[config.mk]
export PLATFORM = asap7
export DESIGN_NAME = demux_1x2_buf_flat
export DESIGN_NICKNAME = d
export VERILOG_FILES = /design/src/rtl/demux_1x2_buf_if.sv /design/src/rtl/demux_1x2_buf.sv /design/src/flat_wrapper.sv
export SDC_FILE = /design/constraint.sdc
export NUM_CORES = 1
export LEC_CHECK = 0
export BUFFER_PORTS_ARGS = -buffer_cell BUFx2_ASAP7_75t_R
export CAP_MARGIN = 20
export CORE_AREA = 1 1 15.8 16
export CORNER = WC
export DETAILED_ROUTE_END_ITERATION = 8
export DIE_AREA = 0 0 16.8 17
export GPL_TIMING_DRIVEN = 0
export PLACE_DENSITY = 0.78
export SKIP_CTS_REPAIR_TIMING = 1
export SLEW_MARGIN = 20
export SYNTH_ARGS = -nofsm -noshare
export SYNTH_HDL_FRONTEND = slang
export SYNTH_SLANG_ARGS = --single-unit
export TNS_END_PERCENT = 50
[constraint.sdc]
# times in ps, capacitances in fF
create_clock -name clk -period 459 [get_ports clk]
set_input_delay 68.85 -clock clk [delete_from_list [all_inputs] [get_ports clk]]
set_output_delay 68.85 -clock clk [all_outputs]
set_load 10 [all_outputs]
[src/rtl/demux_1x2_buf_if.sv]
// Handshake bundle for the buffered 1-to-2 demux: one source side and two consumer sides.
// The master side drives the source and the consumer readies; the slave side is the demux.
interface demux_1x2_buf_if #(
  parameter int WIDTH = 32,
  parameter int DEPTH = 2
);
  localparam int CW = $clog2(DEPTH) + 1;

  logic [WIDTH-1:0] I;
  logic             s;
  logic             in_valid;
  logic             in_ready;
  logic [WIDTH-1:0] Y0;
  logic             valid0;
  logic             ready0;
  logic [WIDTH-1:0] Y1;
  logic             valid1;
  logic             ready1;
  logic [CW-1:0]    cnt0;
  logic [CW-1:0]    cnt1;

  modport master (
    output I, s, in_valid, ready0, ready1,
    input  in_ready, Y0, valid0, Y1, valid1, cnt0, cnt1
  );

  modport slave (
    input  I, s, in_valid, ready0, ready1,
    output in_ready, Y0, valid0, Y1, valid1, cnt0, cnt1
  );
endinterface

[src/rtl/demux_1x2_buf.sv]
// Buffered 1-to-2 demux: steers a word stream into one of two per-destination FIFOs,
// each drained by its own valid/ready consumer.

module demux_1x2_buf_lane #(
  parameter int WIDTH = 32,
  parameter int DEPTH = 2,
  parameter int CW    = $clog2(DEPTH) + 1
) (
  input  logic             clk,
  input  logic             rst_n,
  input  logic             push,
  input  logic [WIDTH-1:0] wdata,
  input  logic             pop_req,
  output logic [WIDTH-1:0] rdata,
  output logic             vld,
  output logic             full,
  output logic [CW-1:0]    cnt
);
  localparam int PW = (DEPTH > 1) ? $clog2(DEPTH) : 1;

  logic [DEPTH-1:0][WIDTH-1:0] mem_q, mem_d;
  logic [PW-1:0]               wr_ptr_q, wr_ptr_d;
  logic [PW-1:0]               rd_ptr_q, rd_ptr_d;
  logic [CW-1:0]               cnt_q, cnt_d;
  logic                        do_push, do_pop;

  assign vld  = (cnt_q != '0);
  assign full = (cnt_q == CW'(DEPTH));
  assign cnt  = cnt_q;
  // Head is forced to zero when empty so a consumer never sees a stale word.
  assign rdata = vld ? mem_q[rd_ptr_q] : '0;

  // Full refuses a push even when the same edge pops: keeps in_ready off the pop path.
  assign do_push = push & ~full;
  assign do_pop  = pop_req & vld;

  always_comb begin
    mem_d    = mem_q;
    wr_ptr_d = wr_ptr_q;
    rd_ptr_d = rd_ptr_q;
    cnt_d    = cnt_q;
    if (do_push) begin
      mem_d[wr_ptr_q] = wdata;
      wr_ptr_d        = wr_ptr_q + PW'(1);
    end
    if (do_pop) rd_ptr_d = rd_ptr_q + PW'(1);
    case ({do_push, do_pop})
      2'b10:   cnt_d = cnt_q + CW'(1);
      2'b01:   cnt_d = cnt_q - CW'(1);
      default: cnt_d = cnt_q;
    endcase
  end

  always_ff @(posedge clk or negedge rst_n) begin
    if (!rst_n) begin
      wr_ptr_q <= '0;
      rd_ptr_q <= '0;
      cnt_q    <= '0;
    end else begin
      wr_ptr_q <= wr_ptr_d;
      rd_ptr_q <= rd_ptr_d;
      cnt_q    <= cnt_d;
    end
  end

  // Storage needs no reset; validity is carried entirely by cnt_q.
  always_ff @(posedge clk) begin
    mem_q <= mem_d;
  end
endmodule

module demux_1x2_buf #(
  parameter int WIDTH = 32,
  parameter int DEPTH = 2
) (
  input  logic             clk,
  input  logic             rst_n,
  demux_1x2_buf_if.slave   bus
);
  localparam int NUM_LANES = 2;
  localparam int CW        = $clog2(DEPTH) + 1;

  logic [NUM_LANES-1:0]            sel, push, pop_req, vld, full;
  logic [NUM_LANES-1:0][WIDTH-1:0] dout;
  logic [NUM_LANES-1:0][CW-1:0]    cnt;

  assign sel          = {bus.s, ~bus.s};
  assign bus.in_ready = ~full[bus.s];
  assign push         = {NUM_LANES{bus.in_valid & bus.in_ready}} & sel;
  assign pop_req      = {bus.ready1, bus.ready0};

  for (genvar k = 0; k < NUM_LANES; k++) begin : g_lane
    demux_1x2_buf_lane #(
      .WIDTH (WIDTH),
      .DEPTH (DEPTH),
      .CW    (CW)
    ) u_lane (
      .clk     (clk),
      .rst_n   (rst_n),
      .push    (push[k]),
      .wdata   (bus.I),
      .pop_req (pop_req[k]),
      .rdata   (dout[k]),
      .vld     (vld[k]),
      .full    (full[k]),
      .cnt     (cnt[k])
    );
  end

  assign bus.Y0     = dout[0];
  assign bus.valid0 = vld[0];
  assign bus.cnt0   = cnt[0];
  assign bus.Y1     = dout[1];
  assign bus.valid1 = vld[1];
  assign bus.cnt1   = cnt[1];
endmodule

[src/flat_wrapper.sv]
// flat-port wrapper written by rule: the top's interface ports become plain ports
module demux_1x2_buf_flat 
#(
  parameter int WIDTH = 32,
  parameter int DEPTH = 2
)
  (clk, rst_n, bus_I, bus_s, bus_in_valid, bus_ready0, bus_ready1, bus_in_ready, bus_Y0, bus_valid0, bus_Y1, bus_valid1, bus_cnt0, bus_cnt1);
  demux_1x2_buf_if #(.WIDTH(WIDTH), .DEPTH(DEPTH)) bus_i ();
  input  logic clk;
  input  logic rst_n;
  input wire logic [$bits(bus_i.I)-1:0] bus_I;
  input wire logic [$bits(bus_i.s)-1:0] bus_s;
  input wire logic [$bits(bus_i.in_valid)-1:0] bus_in_valid;
  input wire logic [$bits(bus_i.ready0)-1:0] bus_ready0;
  input wire logic [$bits(bus_i.ready1)-1:0] bus_ready1;
  output wire logic [$bits(bus_i.in_ready)-1:0] bus_in_ready;
  output wire logic [$bits(bus_i.Y0)-1:0] bus_Y0;
  output wire logic [$bits(bus_i.valid0)-1:0] bus_valid0;
  output wire logic [$bits(bus_i.Y1)-1:0] bus_Y1;
  output wire logic [$bits(bus_i.valid1)-1:0] bus_valid1;
  output wire logic [$bits(bus_i.cnt0)-1:0] bus_cnt0;
  output wire logic [$bits(bus_i.cnt1)-1:0] bus_cnt1;
  assign bus_i.I = bus_I;
  assign bus_i.s = bus_s;
  assign bus_i.in_valid = bus_in_valid;
  assign bus_i.ready0 = bus_ready0;
  assign bus_i.ready1 = bus_ready1;
  assign bus_in_ready = bus_i.in_ready;
  assign bus_Y0 = bus_i.Y0;
  assign bus_valid0 = bus_i.valid0;
  assign bus_Y1 = bus_i.Y1;
  assign bus_valid1 = bus_i.valid1;
  assign bus_cnt0 = bus_i.cnt0;
  assign bus_cnt1 = bus_i.cnt1;
  demux_1x2_buf #(.WIDTH(WIDTH), .DEPTH(DEPTH)) u_core (.clk(clk), .rst_n(rst_n), .bus(bus_i));
endmodule
==> After elaboration in Yosys (flattened, before gate mapping) <==
Cells that the tools add are included.
{ "word_totals": {"ff_bits": 136, "latch_bits": 0, "ram_bits": 0, "mem_bits_ro": 0, "inputBits": 38, "out_inout_bits": 71, "wordCells": 63, "n_memories": 0} }
{ "op_classes": {"n_addsub": 8, "multipliers": 0, "div_mod_pow": 0, "n_lt_le_gt_ge": 7, "eq_ne": 6, "shift": 0, "mux": 16, "bitwise": 10, "reduce_logical": 6} }
{ "op_table": {"columns": ["op", "n"], "rows": [
  ["two-way mux 32 bit", 8],
  ["bitwise mux 64 bit", 2],
  ["demux 32 bit (select 1 bit)", 2],
  ["less-than comparator 1 x 2 -> 1 bit, second input constant", 5],
  ["equality test 2 bit, second input constant", 4],
  ["one-hot mux 2 bit (2 select lines)", 2],
  ["nonzero test 2 bit", 4],
  ["AND 1 bit", 5],
  ["adder 1 bit, second input constant", 4],
  ["adder 2 x 1 -> 2 bit, second input constant", 2],
  ["equality test 2 x 1 -> 1 bit, second input constant", 2],
  ["NOT 1 bit", 4],
  ["subtractor 2 x 1 -> 2 bit, second input constant", 2],
  ["AND 2 bit", 1],
  ["greater-or-equal comparator 1 bit, second input constant", 2],
  ["logical AND 1 bit", 2],
  ["two-way mux 1 bit", 2]
]} }

==> Logic depth before layout (Yosys ltp) <==
Gate-level depths: netlist of run 1.
{ "depth": {"ltp_word": 9, "ltp_mapped": 7, "depth_no_buf": 4} }

==> Modules after synthesis <==
From an unflattened synthesis of run 1, not the netlist that was laid out.
{ "unflattened": {"cells_unflattened": 749, "area_unflattened_um2": 96.972} }
{ "modules_own_cells": {"columns": ["mod", "n_inst", "cells_per_inst", "area_each_um2", "seq_area_each_um2"], "rows": [
  ["demux_1x2_buf_lane", 2, 371, 48.216, 20.179],
  ["demux_1x2_buf", 1, 7, 0.539, 0.000]
]} }

==> Least setup slack after synthesis of run 1 <==
OpenSTA, ideal clock, no wires.
{ "synth_path": {"path_kind": "reg-to-output", "start": "reg u_core.g_lane[0].u_lane.cnt_q[0]", "end": "out bus_Y0[11]", "arrival_ps": 356.1, "t_required_ps": 390.2, "path_slack_ps": 34.0, "path_stages_with_launch": 5, "n_path_buf": 2, "cell_sequence": "DFFASRHQNx1 NAND2x1 BUFx2 OA211x2 BUFx2"} }
{ "synth_between": {"elab_chain_len": 2} }
{ "synth_rtl": {"columns": ["item", "line_no", "text"], "rows": [
  ["from (decl)", "demux_1x2_buf.sv:24", "logic [CW-1:0] cnt_q, cnt_d;"],
  ["from (signal assigned)", "demux_1x2_buf.sv:62", "cnt_q <= cnt_d;"],
  ["nonzero test 2 bit", "demux_1x2_buf.sv:27", "assign vld = (cnt_q != '0);"],
  ["via bus_valid0", "flat_wrapper.sv:18", "output wire logic [$bits(bus_i.valid0)-1:0] bus_valid0;"],
  ["two-way mux 32 bit", "demux_1x2_buf.sv:31", "assign rdata = vld ? mem_q[rd_ptr_q] : '0;"],
  ["to (decl)", "flat_wrapper.sv:17", "output wire logic [$bits(bus_i.Y0)-1:0] bus_Y0;"]
]} }
The timed path passes the listed nets, and every way through them passes these cells.

==> Final worst setup path of run 1 <==
{ "layout_path": {"start": "reg u_core.g_lane[1].u_lane.cnt_q[1]", "end": "out bus_Y1[2]"} }
{ "layout_between": {"elab_chain_len": 2} }
{ "layout_rtl": {"columns": ["item", "line_no", "text"], "rows": [
  ["from (decl)", "demux_1x2_buf.sv:24", null],
  ["from (signal assigned)", "demux_1x2_buf.sv:62", null],
  ["nonzero test 2 bit", "demux_1x2_buf.sv:27", null],
  ["two-way mux 32 bit", "demux_1x2_buf.sv:31", null],
  ["to (decl)", "flat_wrapper.sv:19", "output wire logic [$bits(bus_i.Y1)-1:0] bus_Y1;"]
]} }
Every way passes these cells.

==> results of run 1 <==
[per-stage QoR]
stage | std cells | area, sq um
after floorplan | 793 | 96.8
after CTS | 1042 | 113
after global routing | 1087 | 123
final | 1087 | 123
after global placement | 1010 | 108
after detailed placement | 1010 | 108
[cell usage after synthesis (all sizes together)]
| cell type | number |
|---|---|
| OR2 | 1 |
| OA21 | 34 |
| OR3 | 2 |
| NAND2 | 104 |
| XOR2 | 1 |
| AO21 | 101 |
| DFFHQN | 128 |
| OR4 | 1 |
| AO221 | 1 |
| AND3 | 67 |
| INV | 105 |
| AND2 | 4 |
| AO32 | 2 |
| TIEHI | 1 |
| OA211 | 67 |
| NOR2 | 33 |
| XNOR2 | 3 |
| DFFASRHQN | 8 |
| BUF | 122 |
| AO211 | 1 |
[worst max-delay path by stage]
stage	slack (ps)	cells past startpoint	start	endpoint
after detailed placement	0.9	6	u_core.g_lane[1].u_lane.rd_ptr_q	bus_Y1[13]
final	-65	6	u_core.g_lane[1].u_lane.cnt[1]	bus_Y1[2]
after global placement	0.7	6	u_core.g_lane[1].u_lane.rd_ptr_q	bus_Y1[12]
after global routing	-75	6	u_core.g_lane[1].u_lane.cnt[1]	bus_Y1[2]
after CTS	-134	6	u_core.g_lane[1].u_lane.rd_ptr_q	bus_Y1[13]
after floorplan	34	4	u_core.g_lane[0].u_lane.cnt[0]	bus_Y0[11]
[per-layer routing]
layer  global-route usage [%]  share of wire (%)  up-vias
M7                          0                  0        -
M2                       20.1                 40     3765
M5                       2.44                3.0        0
M4                       2.80                9.6       85
M1                          -                  -     2841
M6                          0                  0        0
M3                       17.0                 48      480
[worst register-to-register path, delay by kind of cell, from the launching register on]
kind,cells,stage delay [ps]
buf+inv,6,200
flops,1,102
compound gates,2,99
simple gates,1,36
[registers in the layout (all words and copies together), names as in the netlist]
register / cells
u_core.g_lane.u_lane.cnt: 4
u_core.g_lane.u_lane.mem_q: 128
u_core.g_lane.u_lane.rd_ptr_q: 2
u_core.g_lane.u_lane.wr_ptr_q: 2
[report_power, final]
part	total, mW	internal [mW]	switching [mW]	leakage, nW
Combinational	1.14	0.551	0.588	1160
Sequential	0.616	0.532	0.0841	412
Clock	0.258	0.146	0.112	92.9
[cell families after synthesis]
kind of cell | count (synthesis) | share of synthesized area (%)
buf+inv | 227 | 15.3
simple gates | 212 | 19.4
compound gates | 206 | 22.8
flops | 136 | 41.8
xor+xnor | 4 | 0.665
other cells | 1 | 0.0453
[area by class of cell]
cell class / count / area [sq um]
plain buffers: 109 / 11.0
flip-flops and latches: 136 / 40.4
inverters: 105 / 4.68
repair buffers: 164 / 17.1
well taps: 110 / 3.21
fillers: 1111 / 95.7
clock inverters: 9 / 0.991
clock buffers: 23 / 4.02
multi-input cells: 423 / 41.6
tie cells: 8 / 0.350
==> results.json, run 1 <==
{
  "status": "finished with violations",
  "violations": "setup timing",
  "port_buffers": 107,
  "power_density_nw_per_um2": 16300,
  "m2_length_um": 844,
  "start_util_pct": 44.1,
  "rr_endpoint": "u_core.g_lane[0].u_lane.mem_q[53]",
  "synthCells": 786,
  "postLayoutCoreUtil_pct": 56.3,
  "ant_nets": 0,
  "critical-path-slowest-cell": "DFFASRHQNx1",
  "slew_violations": 0,
  "wire_per_inst_um": 1.96,
  "final_hold_viol_count": 0,
  "layout-drive-gt1-share_pct": 52.4,
  "hold_path_class": "in -> reg",
  "hpwl_mm": 1.48,
  "holdWs_ps": 10.7,
  "ys_ff_latch": 136,
  "final-setup-viol-count": 68,
  "cpPeakStageDelay_ps": 100,
  "cts_buffers": 17,
  "r2r_cells": 9,
  "dr.first_iter.drc_count": 164,
  "crit_buf_inv": 4,
  "final_nets": 1002,
  "yosys.area.top_type": "DFFHQNx1",
  "arrival_ps": 455,
  "cp_top_family": "buffers and inverters",
  "synth_area_sq_um": 96.5,
  "min_period_over_period_pct": 114,
  "crit_path_max_fanout": 6,
  "synth.distinct_cells": 26,
  "track_usage_pct": 8.67,
  "rrSetupSlack_ps": -0.7,
  "yosysWarningCount": 1,
  "die_area_sq_um": 286,
  "final_common_cell": "DFFHQNx1",
  "avgSynthCellArea_sq_um": 0.123,
  "holdPathStages": 3,
  "vias": 7171,
  "holdPathEnd": "u_core.g_lane[0].u_lane.cnt[0]",
  "boundaryPins": 109,
  "route.m4.wl_um": 205,
  "areaGrowthSynthToFinish_pct": 27.7,
  "path_clk_slew_ps": 22,
  "synth_top_area_share_pct": 38.7,
  "rr_startpoint": "u_core.g_lane[0].u_lane.cnt[0]",
  "clock_sinks": 136,
  "startpoint_type": "register",
  "cts_htree_levels": 4,
  "via_per_inst": 6.60,
  "path_class": "reg -> out",
  "rows": 55,
  "clk_path_buf_depth": 2,
  "drc": 0,
  "die_h_um": 17,
  "rsz0062_at_grt": "true",
  "synth-seq-area-share_pct": 41.8,
  "diodes": 0,
  "period_minus_slack_ps": 524,
  "drtPass1Iterations": 4,
  "ir_drop_uv": 5290,
  "p_total_mw": 2.01,
  "path_cells": "BUFx6f -> NAND2x2 -> BUFx6f -> OA211x2 -> BUFx3 -> BUFx6f",
  "clk_latency_ps": 124,
  "clock.fmax_mhz": 1910,
  "tightest_slew_ps": 96.1,
  "grt_max_degree": 17,
  "hold_start": "bus_ready0",
  "fin_setup_tns_ps": -3249,
  "max_cap_violations": 0,
  "path_common_cell": "BUFx6f",
  "cp.required_ps": 390,
  "grt_overflow_total": 0,
  "pre_cts_slack_ps": 0.909,
  "tritoncts": "built",
  "routed_wl_mm": 2.13,
  "cts_root_buffer": "BUFx4",
  "die_width_um": 16.8,
  "p_leak_nw": 1660,
  "gp_congestion": 0.555,
  "m3_length_mm": 1.01,
  "fp.coreArea_sq_um": 219,
  "worst_slack_ps": -65.1,
  "cp-end-kind": "output port",
  "synth_area_leaders": "DFFHQNx1 (39%), NAND2x1 (9.2%), AO21x2 (9.2%), OA211x2 (8.1%), BUFx2 (7.5%)",
  "grt_pass1_wl_mm": 3.13,
  "grt_pass1_vias": 6373,
  "skew_ps": 7.85,
  "layout_common_cells": "DFFHQNx1 (128), BUFx2 (116), INVx1 (101)",
  "slew_headroom_pct": 70.0
}
Note: power is estimated with default switching activity, not from simulation.
==> inputs of run 2 (changes only) <==
--- a/config.mk
+++ b/config.mk
@@ -7,12 +7,13 @@
 export LEC_CHECK = 0
 export BUFFER_PORTS_ARGS = -buffer_cell BUFx2_ASAP7_75t_R
 export CAP_MARGIN = 20
-export CORE_AREA = 1 1 15.8 16
+export CORE_AREA = 1 1 16.9 17.1
 export CORNER = WC
 export DETAILED_ROUTE_END_ITERATION = 8
-export DIE_AREA = 0 0 16.8 17
+export DIE_AREA = 0 0 17.9 18.1
 export GPL_TIMING_DRIVEN = 0
-export PLACE_DENSITY = 0.78
+export MAX_ROUTING_LAYER = M5
+export PLACE_DENSITY = 0.71
 export SKIP_CTS_REPAIR_TIMING = 1
 export SLEW_MARGIN = 20
 export SYNTH_ARGS = -nofsm -noshare
==> run 2 against run 1 <==
Compared with the run above:
- the flow still finishes with violations (setup timing)
- core utilization fell by 7.6 points
- sequential share of layout area rose by 0.12 points
- worst setup slack improved by 4.3 ps
- combinational power fell by 4%
- power rose by 2.2%
- flip-flop and latch count did not move
- register-to-register slack improved by 47 ps
- fmax rose by 0.82%
- critical path type unchanged
- critical endpoint is now bus_Y0[7]
- largest cell class unchanged
- largest power group unchanged
- highest routed layer unchanged
==> results.json, run 2 (same netlist as run 1, synthesis figures left out) <==
{
  "hpwl_mm": 1.53,
  "top_register": "u_core.g_lane.u_lane.mem_q",
  "skew_ps": 7.48,
  "largest_reg_flops": 128,
  "ff_latch_area_sq_um": 40.4,
  "period_minus_slack_ps": 520,
  "fp.coreArea_sq_um": 252,
  "final_common_cell": "BUFx2",
  "layout_common_cells": "BUFx2 (140), DFFHQNx1 (128), NAND2x1 (100), INVx1 (100), AO21x2 (87)",
  "cts_buffers": 17,
  "multi_input_area_sq_um": 41.6,
  "worst_slack_ps": -60.9,
  "p_clk_share_pct": 17.3,
  "crit_path_max_fanout": 10,
  "start_util_pct": 38.3,
  "wire_per_inst_um": 1.99,
  "path_cells": "BUFx6f -> BUFx6f -> NAND2x1 -> OA211x2 -> BUFx2 -> BUFx3",
  "switching_share_pct": 37.6,
  "fin_setup_tns_ps": -3274,
  "drc": 0,
  "die_area_sq_um": 324,
  "layout-drive-gt1-share_pct": 52.3,
  "cts_htree_levels": 4,
  "p_leak_nw": 1620,
  "critical-path-slowest-cell": "DFFASRHQNx1",
  "rows": 59,
  "path_common_cell": "BUFx6f",
  "clk_path_buf_depth": 2,
  "die_h_um": 18.1,
  "p_comb_share_pct": 52.9,
  "grt_max_degree": 17,
  "nFillCells": 1270,
  "switchingPower_mw": 0.774,
  "ant_nets": 0,
  "track_usage_pct": 10.4,
  "final-setup-viol-count": 65,
  "diodes": 0,
  "final_hold_viol_count": 0,
  "hold_path_class": "in -> async",
  "postLayoutCoreUtil_pct": 48.7,
  "min_period_over_period_pct": 113,
  "cpPeakStageDelay_ps": 93,
  "tightest_slew_ps": 95.4,
  "die_width_um": 17.9,
  "drtPass1Iterations": 4,
  "routed_wl_mm": 2.17,
  "slew_violations": 0,
  "place_area_sq_um": 108,
  "areaGrowthSynthToFinish_pct": 27.2,
  "clock_sinks": 136,
  "pre_cts_slack_ps": -2.55,
  "arrival_ps": 451,
  "status": "finished with violations",
  "pwr-share-seq_pct": 29.8,
  "grt_pass1_vias": 6325,
  "grt_pass1_wl_mm": 3.25,
  "cts_root_buffer": "BUFx4",
  "gp_congestion": 0.596,
  "grt_overflow_total": 0,
  "tritoncts": "built",
  "vias": 7084,
  "clock.fmax_mhz": 1920,
  "dr.first_iter.drc_count": 182,
  "fin_area_sq_um": 123,
  "port_buffers": 107,
  "cp-end-kind": "output port",
  "violations": "setup timing",
  "startpoint_type": "register",
  "path_class": "reg -> out",
  "power_density_nw_per_um2": 16800,
  "clk_latency_ps": 124,
  "slew_headroom_pct": 70.2,
  "p_total_mw": 2.06,
  "final_nets": 998,
  "via_per_inst": 6.49,
  "ir_drop_uv": 6280,
  "rsz0062_at_grt": "true",
  "path_clk_slew_ps": 23,
  "boundaryPins": 109,
  "power.internal_mw": 1.28,
  "max_cap_violations": 0,
  "cp.required_ps": 390
}
==> run 2: cell types whose count changed in the layout (fill, tap and decap cells not counted), moves of 2 or more <==
| cell | before | now |
|---|---|---|
| INVx3 | 7 | 4 |
| BUFx6f | 96 | 66 |
| BUFx2 | 116 | 140 |
| INVx5 | 3 | 1 |
| BUFx24 | 0 | 5 |
| BUFx10 | 17 | 20 |
==> run 2: stage by stage <==
stage          hold WS, ps  std cells
4_1_cts              -58.9       1050
2_1_floorplan         40.6        793
6_report              10.9       1091
3_5_place_dp          74.3       1018
5_1_grt               3.92       1091
3_3_place_gp          73.7       1018
==> run 2: final timing paths <==
check                                                          to  slack, ps  depth (start not counted)                               from
worst max-delay path                                    bus_Y0[7]        -61                          6   u_core.g_lane[0].u_lane.rd_ptr_q
worst min-delay path               u_core.g_lane[1].u_lane.cnt[1]         11                          4                              rst_n
worst max register to register  u_core.g_lane[0].u_lane.mem_q[57]         46                          7     u_core.g_lane[0].u_lane.cnt[0]
worst min register to register  u_core.g_lane[1].u_lane.mem_q[50]         97                          2  u_core.g_lane[1].u_lane.mem_q[50]
max in group asynchronous        u_core.g_lane[0].u_lane.wr_ptr_q        416                          4                              rst_n
min in group clk                   u_core.g_lane[0].u_lane.cnt[0]         12                          3                         bus_ready0
==> run 2: layer usage <==
metal	vias up	part of all wire (%)	global-route usage (%)	routed length [um]
M1	2833	-	-	-
M2	3760	41	18.4	891
M3	414	48	15.6	1040
M4	77	8.2	2.64	177
M5	0	2.9	2.34	63
M6	0	0	-	0
M7	-	0	-	0
==> run 2: cell type report <==
| class | instances | area share [%] |
|---|---|---|
| multi-input cells | 423 | 33.9 |
| flip-flops and latches | 136 | 32.9 |
| repair buffers | 159 | 12.3 |
| plain buffers | 110 | 8.43 |
| clock buffers | 29 | 5.44 |
| inverters | 105 | 3.82 |
| well taps | 118 | 2.80 |
| tie cells | 8 | 0.285 |
| clock inverters | 3 | 0.202 |
==> run 2: power by group through the flow <==
| stage | clock (mW) | sequential, mW | combinational, mW |
|---|---|---|---|
| after CTS | 0.357 | 0.615 | 0.984 |
| after global placement | 0 | 0.624 | 0.977 |
| after global routing | 0.368 | 0.623 | 1.13 |
| after floorplan | 0 | 0.618 | 0.830 |
| final | 0.356 | 0.615 | 1.09 |
| after detailed placement | 0 | 0.625 | 0.979 |
==> run 2: critical path: cells and delay by family (launching register included) <==
family | cells | cell delay (ps)
buf+inv | 4 | 154
compound gates | 1 | 56
simple gates | 1 | 18
flops | 1 | 93
